--- src/rtl/seq_detect_param.sv ---
// seq_detect_param: runtime-configurable serial pattern detector with a registered one-cycle detect pulse.
// Define SEQDET_CNT_EN to build the saturating match counter; otherwise match_count/count_sat are tied low.
module seq_detect_param #(
    parameter int                 MAX_LEN         = 8,
    parameter int                 CNT_W           = 8,
    parameter logic [MAX_LEN-1:0] DEFAULT_PATTERN = MAX_LEN'(8'b0000_0110),
    parameter int                 DEFAULT_LEN     = 3,
    parameter bit                 DEFAULT_OVERLAP = 1'b1
) (
    input  logic                           clk,
    input  logic                           reset,
    input  logic                           in_valid,
    input  logic                           seq_in,
    input  logic                           cfg_load,
    input  logic [MAX_LEN-1:0]             cfg_pattern,
    input  logic [$clog2(MAX_LEN+1)-1:0]   cfg_len,
    input  logic                           cfg_overlap,
    input  logic                           cnt_clr,
    output logic                           detected_out,
    output logic                           armed,
    output logic                           cfg_err,
    output logic [CNT_W-1:0]               match_count,
    output logic                           count_sat
);
    localparam int                LEN_W     = $clog2(MAX_LEN + 1);
    localparam logic [LEN_W-1:0]  MAX_LEN_L = LEN_W'(MAX_LEN);
    localparam logic [LEN_W-1:0]  DEF_LEN_L = LEN_W'(DEFAULT_LEN);

    typedef enum logic {FILL, HUNT} state_t;

    state_t               state_q, state_d;
    logic [MAX_LEN-1:0]   pattern_q, pattern_d;
    logic [LEN_W-1:0]     len_q, len_d;
    logic                 overlap_q, overlap_d;
    logic [MAX_LEN-1:0]   hist_q, hist_d;
    logic [LEN_W-1:0]     fill_q, fill_d;
    logic                 detected_q, cfg_err_q, cfg_err_d;
    logic                 match;
    logic                 cfg_ok;
    logic [MAX_LEN-1:0]   hist_shift;
    logic [LEN_W-1:0]     fill_inc;

    function automatic logic [LEN_W-1:0] fill_sat_inc(input logic [LEN_W-1:0] f);
        return (f == MAX_LEN_L) ? f : f + 1'b1;
    endfunction

    // Selects the low n bits of the history for comparison.
    function automatic logic [MAX_LEN-1:0] len_mask(input logic [LEN_W-1:0] n);
        logic [MAX_LEN-1:0] m;
        for (int i = 0; i < MAX_LEN; i++)
            m[i] = (LEN_W'(i) < n);
        return m;
    endfunction

    assign cfg_ok     = (cfg_len != '0) && (cfg_len <= MAX_LEN_L);
    assign hist_shift = {hist_q[MAX_LEN-2:0], seq_in};
    assign fill_inc   = fill_sat_inc(fill_q);

    always_ff @(posedge clk or posedge reset) begin
        if (reset) begin
            state_q    <= FILL;
            pattern_q  <= DEFAULT_PATTERN;
            len_q      <= DEF_LEN_L;
            overlap_q  <= DEFAULT_OVERLAP;
            hist_q     <= '0;
            fill_q     <= '0;
            detected_q <= 1'b0;
            cfg_err_q  <= 1'b0;
        end else begin
            state_q    <= state_d;
            pattern_q  <= pattern_d;
            len_q      <= len_d;
            overlap_q  <= overlap_d;
            hist_q     <= hist_d;
            fill_q     <= fill_d;
            detected_q <= match;
            cfg_err_q  <= cfg_err_d;
        end
    end

    // Any cfg_load strobe, accepted or rejected, takes priority and drops the coincident bit.
    always_comb begin
        state_d   = state_q;
        pattern_d = pattern_q;
        len_d     = len_q;
        overlap_d = overlap_q;
        hist_d    = hist_q;
        fill_d    = fill_q;
        match     = 1'b0;
        cfg_err_d = 1'b0;
        if (cfg_load) begin
            if (cfg_ok) begin
                pattern_d = cfg_pattern;
                len_d     = cfg_len;
                overlap_d = cfg_overlap;
                hist_d    = '0;
                fill_d    = '0;
                state_d   = FILL;
            end else begin
                cfg_err_d = 1'b1;
            end
        end else if (in_valid) begin
            hist_d  = hist_shift;
            fill_d  = fill_inc;
            match   = (fill_inc >= len_q) &&
                      (((hist_shift ^ pattern_q) & len_mask(len_q)) == '0);
            state_d = (fill_inc >= len_q) ? HUNT : FILL;
            if (match && !overlap_q) begin
                fill_d  = '0;
                state_d = FILL;
            end
        end
    end

    assign detected_out = detected_q;
    assign cfg_err      = cfg_err_q;
    assign armed        = (state_q == HUNT);

`ifdef SEQDET_CNT_EN
    logic [CNT_W-1:0] cnt_q;
    logic             sat_q;

    function automatic logic [CNT_W-1:0] cnt_sat_inc(input logic [CNT_W-1:0] c);
        return (&c) ? c : c + 1'b1;
    endfunction

    // Clear beats a coincident match.
    always_ff @(posedge clk or posedge reset) begin
        if (reset) begin
            cnt_q <= '0;
            sat_q <= 1'b0;
        end else if (cnt_clr) begin
            cnt_q <= '0;
            sat_q <= 1'b0;
        end else if (match) begin
            cnt_q <= cnt_sat_inc(cnt_q);
            sat_q <= sat_q | (&cnt_sat_inc(cnt_q));
        end
    end

    assign match_count = cnt_q;
    assign count_sat   = sat_q;
`else
    logic unused_cnt_clr;
    assign unused_cnt_clr = cnt_clr;
    assign match_count    = '0;
    assign count_sat      = 1'b0;
`endif

endmodule

--- config.mk ---
export PLATFORM = ihp-sg13g2
export DESIGN_NAME = seq_detect_param
export DESIGN_NICKNAME = d
export VERILOG_FILES = /design/src/rtl/seq_detect_param.sv
export SDC_FILE = /design/constraint.sdc
export NUM_CORES = 1
export LEC_CHECK = 0
export BUFFER_PORTS_ARGS = -buffer_cell sg13g2_buf_2
export CORE_UTILIZATION = 45
export DETAILED_ROUTE_END_ITERATION = 16
export PLACE_DENSITY = 0.68
export SYNTH_ARGS = -nofsm -noshare
export SYNTH_HDL_FRONTEND = slang
export SYNTH_SLANG_ARGS = --single-unit
--- constraint.sdc ---
create_clock -name clk -period 3.8 [get_ports clk]
set_input_delay 0.38 -clock clk [delete_from_list [all_inputs] [get_ports clk]]
set_output_delay 0.38 -clock clk [all_outputs]
set_load 0.02 [all_outputs]
### Word level (Yosys, flattened, before mapping)

Index checks and enable logic that the tools add are counted.

* register bits: 27
* input bits: 19
* output and inout bits: 12
* word-level logic and storage cells: 49

* add/sub/neg operators: 1
* magnitude comparators: 10
* equality and inequality tests: 2
* multiplexer cells: 17
* bitwise operators: 2
* reduce and logical (&&, ||, !) cells: 9

Operators by type and width (count)
* $mux W7: 3
* $mux W4: 5
* $lt A3 B4 Y1 const A: 4
* $mux W1: 9
* $and A8 B8 Y8: 1
* $logic_not A8 Y1: 1
* $lt A1 B4 Y1 const A: 2
* $lt A2 B4 Y1 const A: 2
* $xor A8 B8 Y8: 1
* $add A4 B1 Y4 const B: 1
* $eq A4 B4 Y1 const B: 1
* $ge A4 B4 Y1: 1
* $le A4 B4 Y1 const B: 1
* $reduce_and A2 Y1: 2
* $reduce_bool A4 Y1: 1
* $logic_and A1 B1 Y1: 3
* $ne A2 B1 Y1 const B: 1
* $reduce_bool A2 Y1: 1
* $logic_not A1 Y1: 1

### Longest topological paths before layout

Gate-level depths: netlist of the first run.

* word-level depth: 8
* gate-level depth with buffers: 8
* gate-level depth less buffers: 8

### Worst setup path after synthesis of the first run

Ideal clock, no wire load.

* path kind: input-to-reg
* start point: input cfg_len[0]
* end point: register len_q[2]
* setup time: 0.118 ns
* arrival: 1.103 ns
* data required time: 3.682 ns
* setup slack: 2.579 ns
* cell stages on the path: 5
* buffers on the path: 1
* cell sequence: nor3_1 -> xnor2_1 -> nand2_2 -> buf_1 -> mux2_1

* cells in the longest elaborated chain, start to end: 3
* elaborated cells between the ends (all ways): 4
* classes of those cells: order compare (1); reduce/logical (3)

Ends and longest elaborated chain
* start: declaration: line 16 `input logic [$clog2(MAX_LEN+1)-1:0] cfg_len,`
* $le A4 B4 Y1 or $reduce_bool A4 Y1 (tied branches): line 55 `assign cfg_ok = (cfg_len != '0) && (cfg_len <= MAX_LEN_L);`
* $logic_and A1 B1 Y1 *: line 55
* $reduce_and A2 Y1 (no line) *
* end signal: assignment: line 72 `len_q <= len_d;`
* end: declaration: line 33 `logic [LEN_W-1:0] len_q, len_d;`

Mark *: on every way between the ends. The rest lies on a longest branch, timed or not.
A chain may end at the register's enable or synchronous reset.

### Worst setup path after layout of the first run

* start point: input cfg_len[0]
* end point: register pattern_q[7]

* cells in the longest elaborated chain, start to end: 3
* elaborated cells between the ends (all ways): 4
* classes of those cells: order compare (1); reduce/logical (3)

Ends and longest elaborated chain
* $le A4 B4 Y1 or $reduce_bool A4 Y1 (tied branches): line 55
* $logic_and A1 B1 Y1 *: line 55
* $reduce_and A2 Y1 (no line) *
* end signal: assignment: line 71 `pattern_q <= pattern_d;`
* end: declaration: line 32 `logic [MAX_LEN-1:0] pattern_q, pattern_d;`

Marked as above.

==> results of run 1 <==
==> synth_stat cells (all sizes together), types with 2 or more instances <==
master	n
and2	2
dfrbpq	27
nand3	11
xor2	6
nand2	14
nor2b	4
or2	3
xnor2	4
nor2	8
buf	12
nand2b	5
a22oi	3
inv	12
o21ai	23
mux2	7
a21oi	9
nor3	2
==> critical path: stages <==
cell and delay [ns]:
buf_2 0.06, nor3_1 0.18, xnor2_1 0.17, nand2_2 0.16, buf_1 0.17, buf_1 0.18, mux2_1 0.16
==> area by class of cell <==
type | instances | area, µm² | share of cell area (%)
Multi-Input combinational cell | 104 | 1061 | 37.45
Tie cell | 9 | 65.32 | 2.305
Sequential cell | 27 | 1323 | 46.67
Timing Repair Buffer | 28 | 239.5 | 8.451
Clock inverter | 1 | 5.443 | 0.1921
Inverter | 12 | 67.13 | 2.369
Clock buffer | 5 | 72.58 | 2.561
==> power by group <==
part | switching [µW] | internal (µW) | total, µW
Sequential | 29.7 | 441 | 470
Combinational | 68.1 | 58.7 | 127
Clock | 55.8 | 49.4 | 105
==> state kept, by name (all words and copies together), names as in the netlist <==
name / cells
armed: 1
pattern_q: 8
fill_q: 4
cfg_err: 1
overlap_q: 1
detected_out: 1
hist_q: 7
len_q: 4
==> worst min path at each step <==
stage          startpoint        end  depth (start not counted)
2_1_floorplan   overlap_q  overlap_q                          2
3_3_place_gp    overlap_q  overlap_q                          2
3_5_place_dp        armed      armed                          2
4_1_cts             armed      armed                          2
5_1_grt             armed      armed                          2
6_report            armed      armed                          2
==> routing by layer <==
layer / track usage, % / vias up
Metal5: 0 / -
Metal4: 0 / 0
Metal3: 7.042 / 17
Metal2: 13.70 / 459
Metal1: - / 587
==> kinds of logic after synthesis <==
logic type	synth area share, %
mux	4.990
buf+inv	6.059
flops	51.96
other cells	0.2851
xor+xnor	5.702
compound gates	12.68
simple gates	18.32
==> per-stage QoR <==
step                      utilization, %  total power, µW
final                              52.70            702.6
after global routing               52.70            739.0
after CTS                          52.70            707.1
after detailed placement           51.25            601.7
after global placement             51.25            596.7
after floorplan                        -            566.1
==> results_dict.tcl, run 1 <==
set metrics [dict create \
    run_status "finished, final reports clean" \
    dr_wl_metal4_um 68 \
    synth.avg_cell_area_um2 16.32 \
    drc 0 \
    synth_area_leaders "dfrbpq_1 52%, o21ai_1 8.2%, mux2_1 5.0%" \
    synth_top_area_share_pct 51.96 \
    rsz0062_at_grt "no" \
    cts_buffer_depth 2 \
    crit_fanout 8 \
    drive_gt1_share_pct 17.20 \
    cts_tree "done" \
    required_ns 3.87 \
    setup.worst_path.start_class "input port" \
    rows 19 \
    grt_antenna_before_repair 0 \
    ant_nets 0 \
    layout_common_cells "27 x dfrbpq_1, 23 x o21ai_1, 20 x buf_2, 12 x nand2_1, 12 x inv_1" \
    hold_buffers 0 \
    r2r_end "fill_q[2]" \
    final_common_cell "dfrbpq_1" \
    drt_iter0_drc 121 \
    cts_max_level 2 \
    numCtsBuffers 5 \
    cts_resized 0 \
    post-cts-setup-buffers 0 \
    cp-startpoint "cfg_len[0]" \
    drv_fanout 0 \
    yosysUniqueCellTypes 26 \
    final-setup-viol-count 0 \
    synth_top_area_cell "dfrbpq_1" \
    clock_latency_ns 0.19 \
    die_area_mm2 0.01215 \
    tightest_slew_ns 0.2140 \
    leakage_uw 0.1690 \
    grt_max_degree 9 \
    num_vias 1063 \
    r2r_slack_ns 2.41 \
    finClkSkew_ns 0.007041 \
    setup_ws_ns 2.405 \
    syn2layout_area_growth_pct 11.33 \
    min_path_type "reg2reg" \
    cts.clk_slew.worst_paths_ns 0.05 \
    cts_sinks 27 \
    fin_setup_tns_ns 0 \
    routabilityCongestion 0.5753 \
    die_y_um 110.2 \
    io_pins 31 \
    wl_metal3_um 1649 \
    drv_slew 0 \
    rr_worst_depth 8 \
    reg2reg_from "len_q[1]" \
    hpwl_um 3192 \
    wire_per_inst_um 21.64 \
    power_density_mw_per_mm2 247.9 \
    grt_pass1_wl_um 6840 \
    fillers 323 \
    whs_ns 0.2891 \
    grt_use_total_pct 4.963 \
    wl_metal2_um 2306 \
    grt_pass1_vias 1114 \
    hold_violations 0 \
    start_util_pct 47.33 \
    ir_drop_v 0.001905 \
    die_w_um 110.2 \
    nWellTaps 0 \
    post-route-min-period_ns 1.395 \
    io_buffers 20 \
    coreArea_mm2 0.005378 \
    routed.top_layer "Metal4" \
    wl_um 4025 \
    nets 206 \
    synth_seq_area_share_pct 51.96 \
    fin_crit_sh_pct 36.72 \
    viasPerCell 5.715 \
    dp_cells 180 \
    endpoint_kind "register" \
    placed_area_mm2 0.002756 \
    instances_no_fill 186 \
    cap_viol_max_count 0 \
    syn_area_mm2 0.002546 \
    grt_overflow 0 \
    setup.worst_path.end "pattern_q[7]" \
    stdcell_area_mm2 0.002834 \
    max_slew_margin_pct 91.47 \
    max_clock_freq_ghz 0.7167 \
    firstDrtPassIters 4 \
    worstPathArrival_ns 1.47 \
    syn_inst 156 \
    antenna_cells 0 \
    ys.flop_type "dfrbpq_1" \
    ys_ff_latch 27 \
    ys_warn_count 1 \
    dp_slack_ns 2.220 \
    path_class "in2reg" \
    root_buffer "buf_4" \
]
(Power assumes the default switching activity.)
==> run 2, diff against run 1 <==
- clock period: 3.8 -> 1.4 ns (I/O delays scaled with it)
==> run 2 against run 1 <==
Effect of this change:
- utilization rose by 0.61 points
- total power rose to 2.7 times the previous value
- highest routed layer unchanged
- final area rose by 1.2%
- via count rose by 2.9%
- sequential cell count did not move
- clock skew fell by 0.0032 ns
- die area did not move
- largest power group unchanged
- critical endpoint is now fill_q[2]
- worst setup slack got worse by 2.3 ns
- sequential power rose to 2.7 times the previous value
==> results_dict.tcl, run 2 (synthesis results as in run 1) <==
set metrics [dict create \
    max_slew_margin_pct 90.83 \
    grt_max_degree 9 \
    die_y_um 110.2 \
    hpwl_um 3343 \
    viasPerCell 5.819 \
    dp_slack_ns 0.07641 \
    ant_nets 0 \
    setup_ws_ns 0.1296 \
    clock_latency_ns 0.19 \
    hold_violations 0 \
    setup.worst_path.start_class "register" \
    run_status "finished, final reports clean" \
    rows 19 \
    max_flop_register "pattern_q" \
    endpoint_kind "register" \
    routabilityCongestion 0.5692 \
    fin_crit_sh_pct 90.74 \
    wl_um 4202 \
    io_pins 31 \
    drt_iter0_drc 92 \
    cts_sinks 27 \
    worstPathArrival_ns 1.34 \
    power.total_uw 1931 \
    post-cts-setup-buffers 0 \
    crit_fanout 8 \
    layout_common_cells "25 x dfrbpq_1, 23 x o21ai_1, 21 x buf_2, 12 x nand2_1, 12 x inv_1" \
    grt_use_total_pct 5.124 \
    largest_reg_flops 8 \
    cts.clk_slew.worst_paths_ns 0.05 \
    final_common_cell "dfrbpq_1" \
    grt_pass1_vias 1144 \
    reg.largest.list "pattern_q: 8 flops, hist_q: 7 flops" \
    placed_area_mm2 0.002771 \
    whs_path_depth 2 \
    firstDrtPassIters 4 \
    slowest_delay_ns 0.28 \
    grt_overflow 0 \
    cap_viol_max_count 0 \
    syn2layout_area_growth_pct 12.62 \
    die_w_um 110.2 \
    drv_fanout 0 \
    final-setup-viol-count 0 \
    nWellTaps 0 \
    start_util_pct 47.33 \
    drv_slew 0 \
    antenna_cells 0 \
    numCtsBuffers 5 \
    stdcell_area_mm2 0.002867 \
    crit_top_cell "o21ai_1" \
    max_clock_freq_ghz 0.7871 \
    wire_per_inst_um 22.35 \
    drive_gt1_share_pct 19.68 \
    fin_setup_tns_ns 0 \
    cp_num_cells 8 \
    die_area_mm2 0.01215 \
    io_buffers 20 \
    grt_pass1_wl_um 7070 \
    cts_buffer_depth 2 \
    tightest_slew_ns 0.2299 \
    min_path_type "in2reg" \
    critPathSlowestCell "dfrbpq_1" \
    power_density_mw_per_mm2 673.6 \
    grt_antenna_before_repair 0 \
    nets 208 \
    cts_tree "done" \
    root_buffer "buf_4" \
    cts_max_level 2 \
    crit_path_cell_trace "nand2_2 > or2_1 > a21oi_1 > a21oi_2 > o21ai_1 > nand3_1 > a22oi_1 > o21ai_1" \
    critPathBufInv 0 \
    rr_worst_depth 8 \
    post-route-min-period_ns 1.270 \
    cp_top_family "compound AO/OA/AOI/OAI gates" \
    num_vias 1094 \
    finClkSkew_ns 0.003843 \
    rsz0062_at_grt "no" \
    drc 0 \
    leakage_uw 0.1704 \
    required_ns 1.47 \
    ir_drop_v 0.002185 \
    r2r_slack_ns 0.13 \
    path_class "reg2reg" \
    coreArea_mm2 0.005378 \
]
[run 2: cell count changes in the layout (fill, tap and decap cells not counted)]
cell / delta
a21oi_1: -1
a21oi_2: +1
buf_1: +1
buf_2: +1
dfrbpq_1: -2
dfrbpq_2: +2
nor3_1: -1
nor3_2: +1
[run 2: routing by layer]
metal / vias up / part of all wire [%] / wire length, µm / global-route usage (%)
Metal1: 594 / - / - / -
Metal2: 481 / 57 / 2397 / 13.66
Metal3: 19 / 41 / 1725 / 7.631
Metal4: 0 / 1.9 / 78 / 0
Metal5: - / 0 / 0 / 0
[run 2: what timing repair did]
item / 4_1_cts / 5_1_grt
endpoints found under the setup margin: 0 / 4
hold buffers: 0 / 0
gates resized for setup: 0 / 5
[run 2: cell type report]
class | instances | area (µm²)
Clock buffer | 5 | 72.58
Clock inverter | 1 | 5.443
Fill cell | 312 | 2511
Inverter | 12 | 67.13
Multi-Input combinational cell | 104 | 1074
Sequential cell | 27 | 1326
Tie cell | 9 | 65.32
Timing Repair Buffer | 30 | 255.8
[run 2: stage by stage]
stage	std cells	util (%)	hold WS [ns]
2_1_floorplan	164	-	0.2213
3_3_place_gp	182	51.52	0.2823
3_5_place_dp	182	51.52	0.2825
4_1_cts	188	52.97	0.08043
5_1_grt	188	53.31	0.07626
6_report	188	53.31	0.08535
[run 2: where the power goes]
| group | internal, µW | switching [µW] | total [µW] |
|---|---|---|---|
| logic | 167 | 198 | 365 |
| clock network | 134 | 152 | 287 |
| registers | 1200 | 81.0 | 1280 |
[run 2: path summary, 6_finish.rpt]
path / start / to
hold reg to reg: overlap_q / overlap_q
setup / recovery: fill_q[0] / fill_q[2]
setup reg to reg: fill_q[0] / fill_q[2]
hold / removal: cfg_overlap / overlap_q
min in group asynchronous: reset / pattern_q[1]
max in group asynchronous: reset / fill_q[3]
==> run 3, diff against run 2 <==
- BUFFER_PORTS_ARGS: -buffer_cell sg13g2_buf_2 -> -buffer_cell sg13g2_buf_4
- RECOVER_POWER: not set -> 50
==> run 3 against run 2 <==
Effect of this change:
- non-clock buffer count up 10
- hold slack better by 0.011 ns
- utilization up 3.4 points
- final area up 6.3%
- critical path depth up 4
- sequential share of layout area down 2.6 points
- highest routed layer unchanged
- global-route usage up 0.051 points
- via count up 2.4%
==> results_dict.tcl, run 3 (synthesis results as in run 1) <==
set metrics [dict create \
    run_status "finished, final reports clean" \
    placed_area_mm2 0.002901 \
    viasPerCell 5.657 \
    fillers 293 \
    wl_um 4248 \
    cts_buffer_depth 2 \
    die_y_um 110.2 \
    max_slew_margin_pct 91.12 \
    grt_antenna_before_repair 0 \
    hpwl_um 3294 \
    syn2layout_area_growth_pct 19.74 \
    die_w_um 110.2 \
    drc 0 \
    nets 218 \
    fin_crit_sh_pct 92.77 \
    routabilityCongestion 0.5765 \
    grt_pass1_vias 1177 \
    final-setup-viol-count 0 \
    largest_reg_flops 8 \
    r2r_slack_ns 0.10 \
    ant_nets 0 \
    cts.clk_slew.worst_paths_ns 0.05 \
    cts_tree "done" \
    wire_per_inst_um 21.45 \
    clock_latency_ns 0.19 \
    drt_iter0_drc 68 \
    grt_max_degree 9 \
    start_util_pct 47.33 \
    coreArea_mm2 0.005378 \
    crit_fanout 4 \
    layout_common_cells "23 x o21ai_1, 23 x dfrbpq_1, 23 x buf_4, 21 x buf_1, 12 x nand2_1" \
    tightest_slew_ns 0.2227 \
    root_buffer "buf_4" \
    whs_ns 0.09594 \
    setup.worst_path.start_class "register" \
    firstDrtPassIters 4 \
    required_ns 1.48 \
    max_flop_register "pattern_q" \
    stdcell_area_mm2 0.003048 \
    grt_pass1_wl_um 7012 \
    grt_use_total_pct 5.175 \
    cap_viol_max_count 0 \
    num_vias 1120 \
    grt_overflow 0 \
    io_buffers 20 \
    drv_slew 0 \
    post-route-min-period_ns 1.299 \
    antenna_cells 0 \
    min_path_type "in2reg" \
    endpoint_kind "register" \
    die_area_mm2 0.01215 \
    finClkSkew_ns 0.005342 \
    power.total_uw 1964 \
    io_pins 31 \
    cts_sinks 27 \
    drive_gt1_share_pct 19.19 \
    cts_max_level 2 \
    numCtsBuffers 5 \
    worstPathArrival_ns 1.38 \
    ir_drop_v 0.006437 \
    nWellTaps 0 \
    power_density_mw_per_mm2 644.4 \
    max_clock_freq_ghz 0.7700 \
    rows 19 \
    leakage_uw 0.1618 \
    reg.largest.list "pattern_q: 8 flops, hist_q: 7 flops" \
    hold_violations 0 \
    drv_fanout 0 \
    path_class "reg2reg" \
    utilization_pct 56.68 \
    rsz0062_at_grt "yes" \
]
run 3: layout make-up:
class,count,area (µm²),area share (%)
flip-flops and latches,27,1330,43.63
multi-input cells,104,1078,35.36
repair buffers,40,428.2,14.05
clock buffers,5,72.58,2.381
inverters,12,68.95,2.262
tie cells,9,65.32,2.143
clock inverters,1,5.443,0.1786
run 3: layer usage:
| layer | vias to the layer above | wire length (µm) | global-route usage [%] |
|---|---|---|---|
| Metal3 | 22 | 1786 | 7.867 |
| Metal4 | 0 | 96 | 0 |
| Metal5 | - | 0 | 0 |
| Metal2 | 481 | 2365 | 13.58 |
| Metal1 | 617 | - | - |
run 3: power breakdown:
part,internal (µW),switching (µW),total [µW]
clock,134,156,290
sequential,1200,81.8,1280
combinational,193,200,393
total,1530,437,1960
run 3: through the flow:
stage               setup TNS (ns)  worst slack (ns)  cells
floorplan                        0            0.2175    164
global placement                 0            0.1300    185
detailed placement               0           0.08879    185
CTS                              0           0.07932    191
global route             -0.006061         -0.006061    198
finish                           0            0.1012    198
run 3: worst paths after layout:
| check | startpoint | endpoint | cells after the start |
|---|---|---|---|
| worst max-delay path | len_q[0] | fill_q[2] | 12 |
| worst min-delay path | cfg_pattern[2] | pattern_q[2] | 2 |
| min in group asynchronous | reset | pattern_q[0] | 2 |
| worst max register to register | len_q[0] | fill_q[2] | 12 |
| worst min register to register | overlap_q | overlap_q | 2 |
| max in group asynchronous | reset | fill_q[3] | 3 |
run 3: critical path, stage by stage (launching register included):
cell and delay, ns:
dfrbpq_2 0.21, buf_1 0.08, buf_1 0.07, buf_1 0.07, buf_1 0.06, buf_1 0.07, a21oi_1 0.03, nand2b_1 0.06
a21oi_2 0.07, o21ai_1 0.13, nand3_1 0.17, a22oi_1 0.11, o21ai_1 0.05
run 3: repair_timing:
action,CTS,global route
setup endpoints to repair,0,4
gates resized for setup,0,8
setup buffers,0,7
hold buffers,0,0
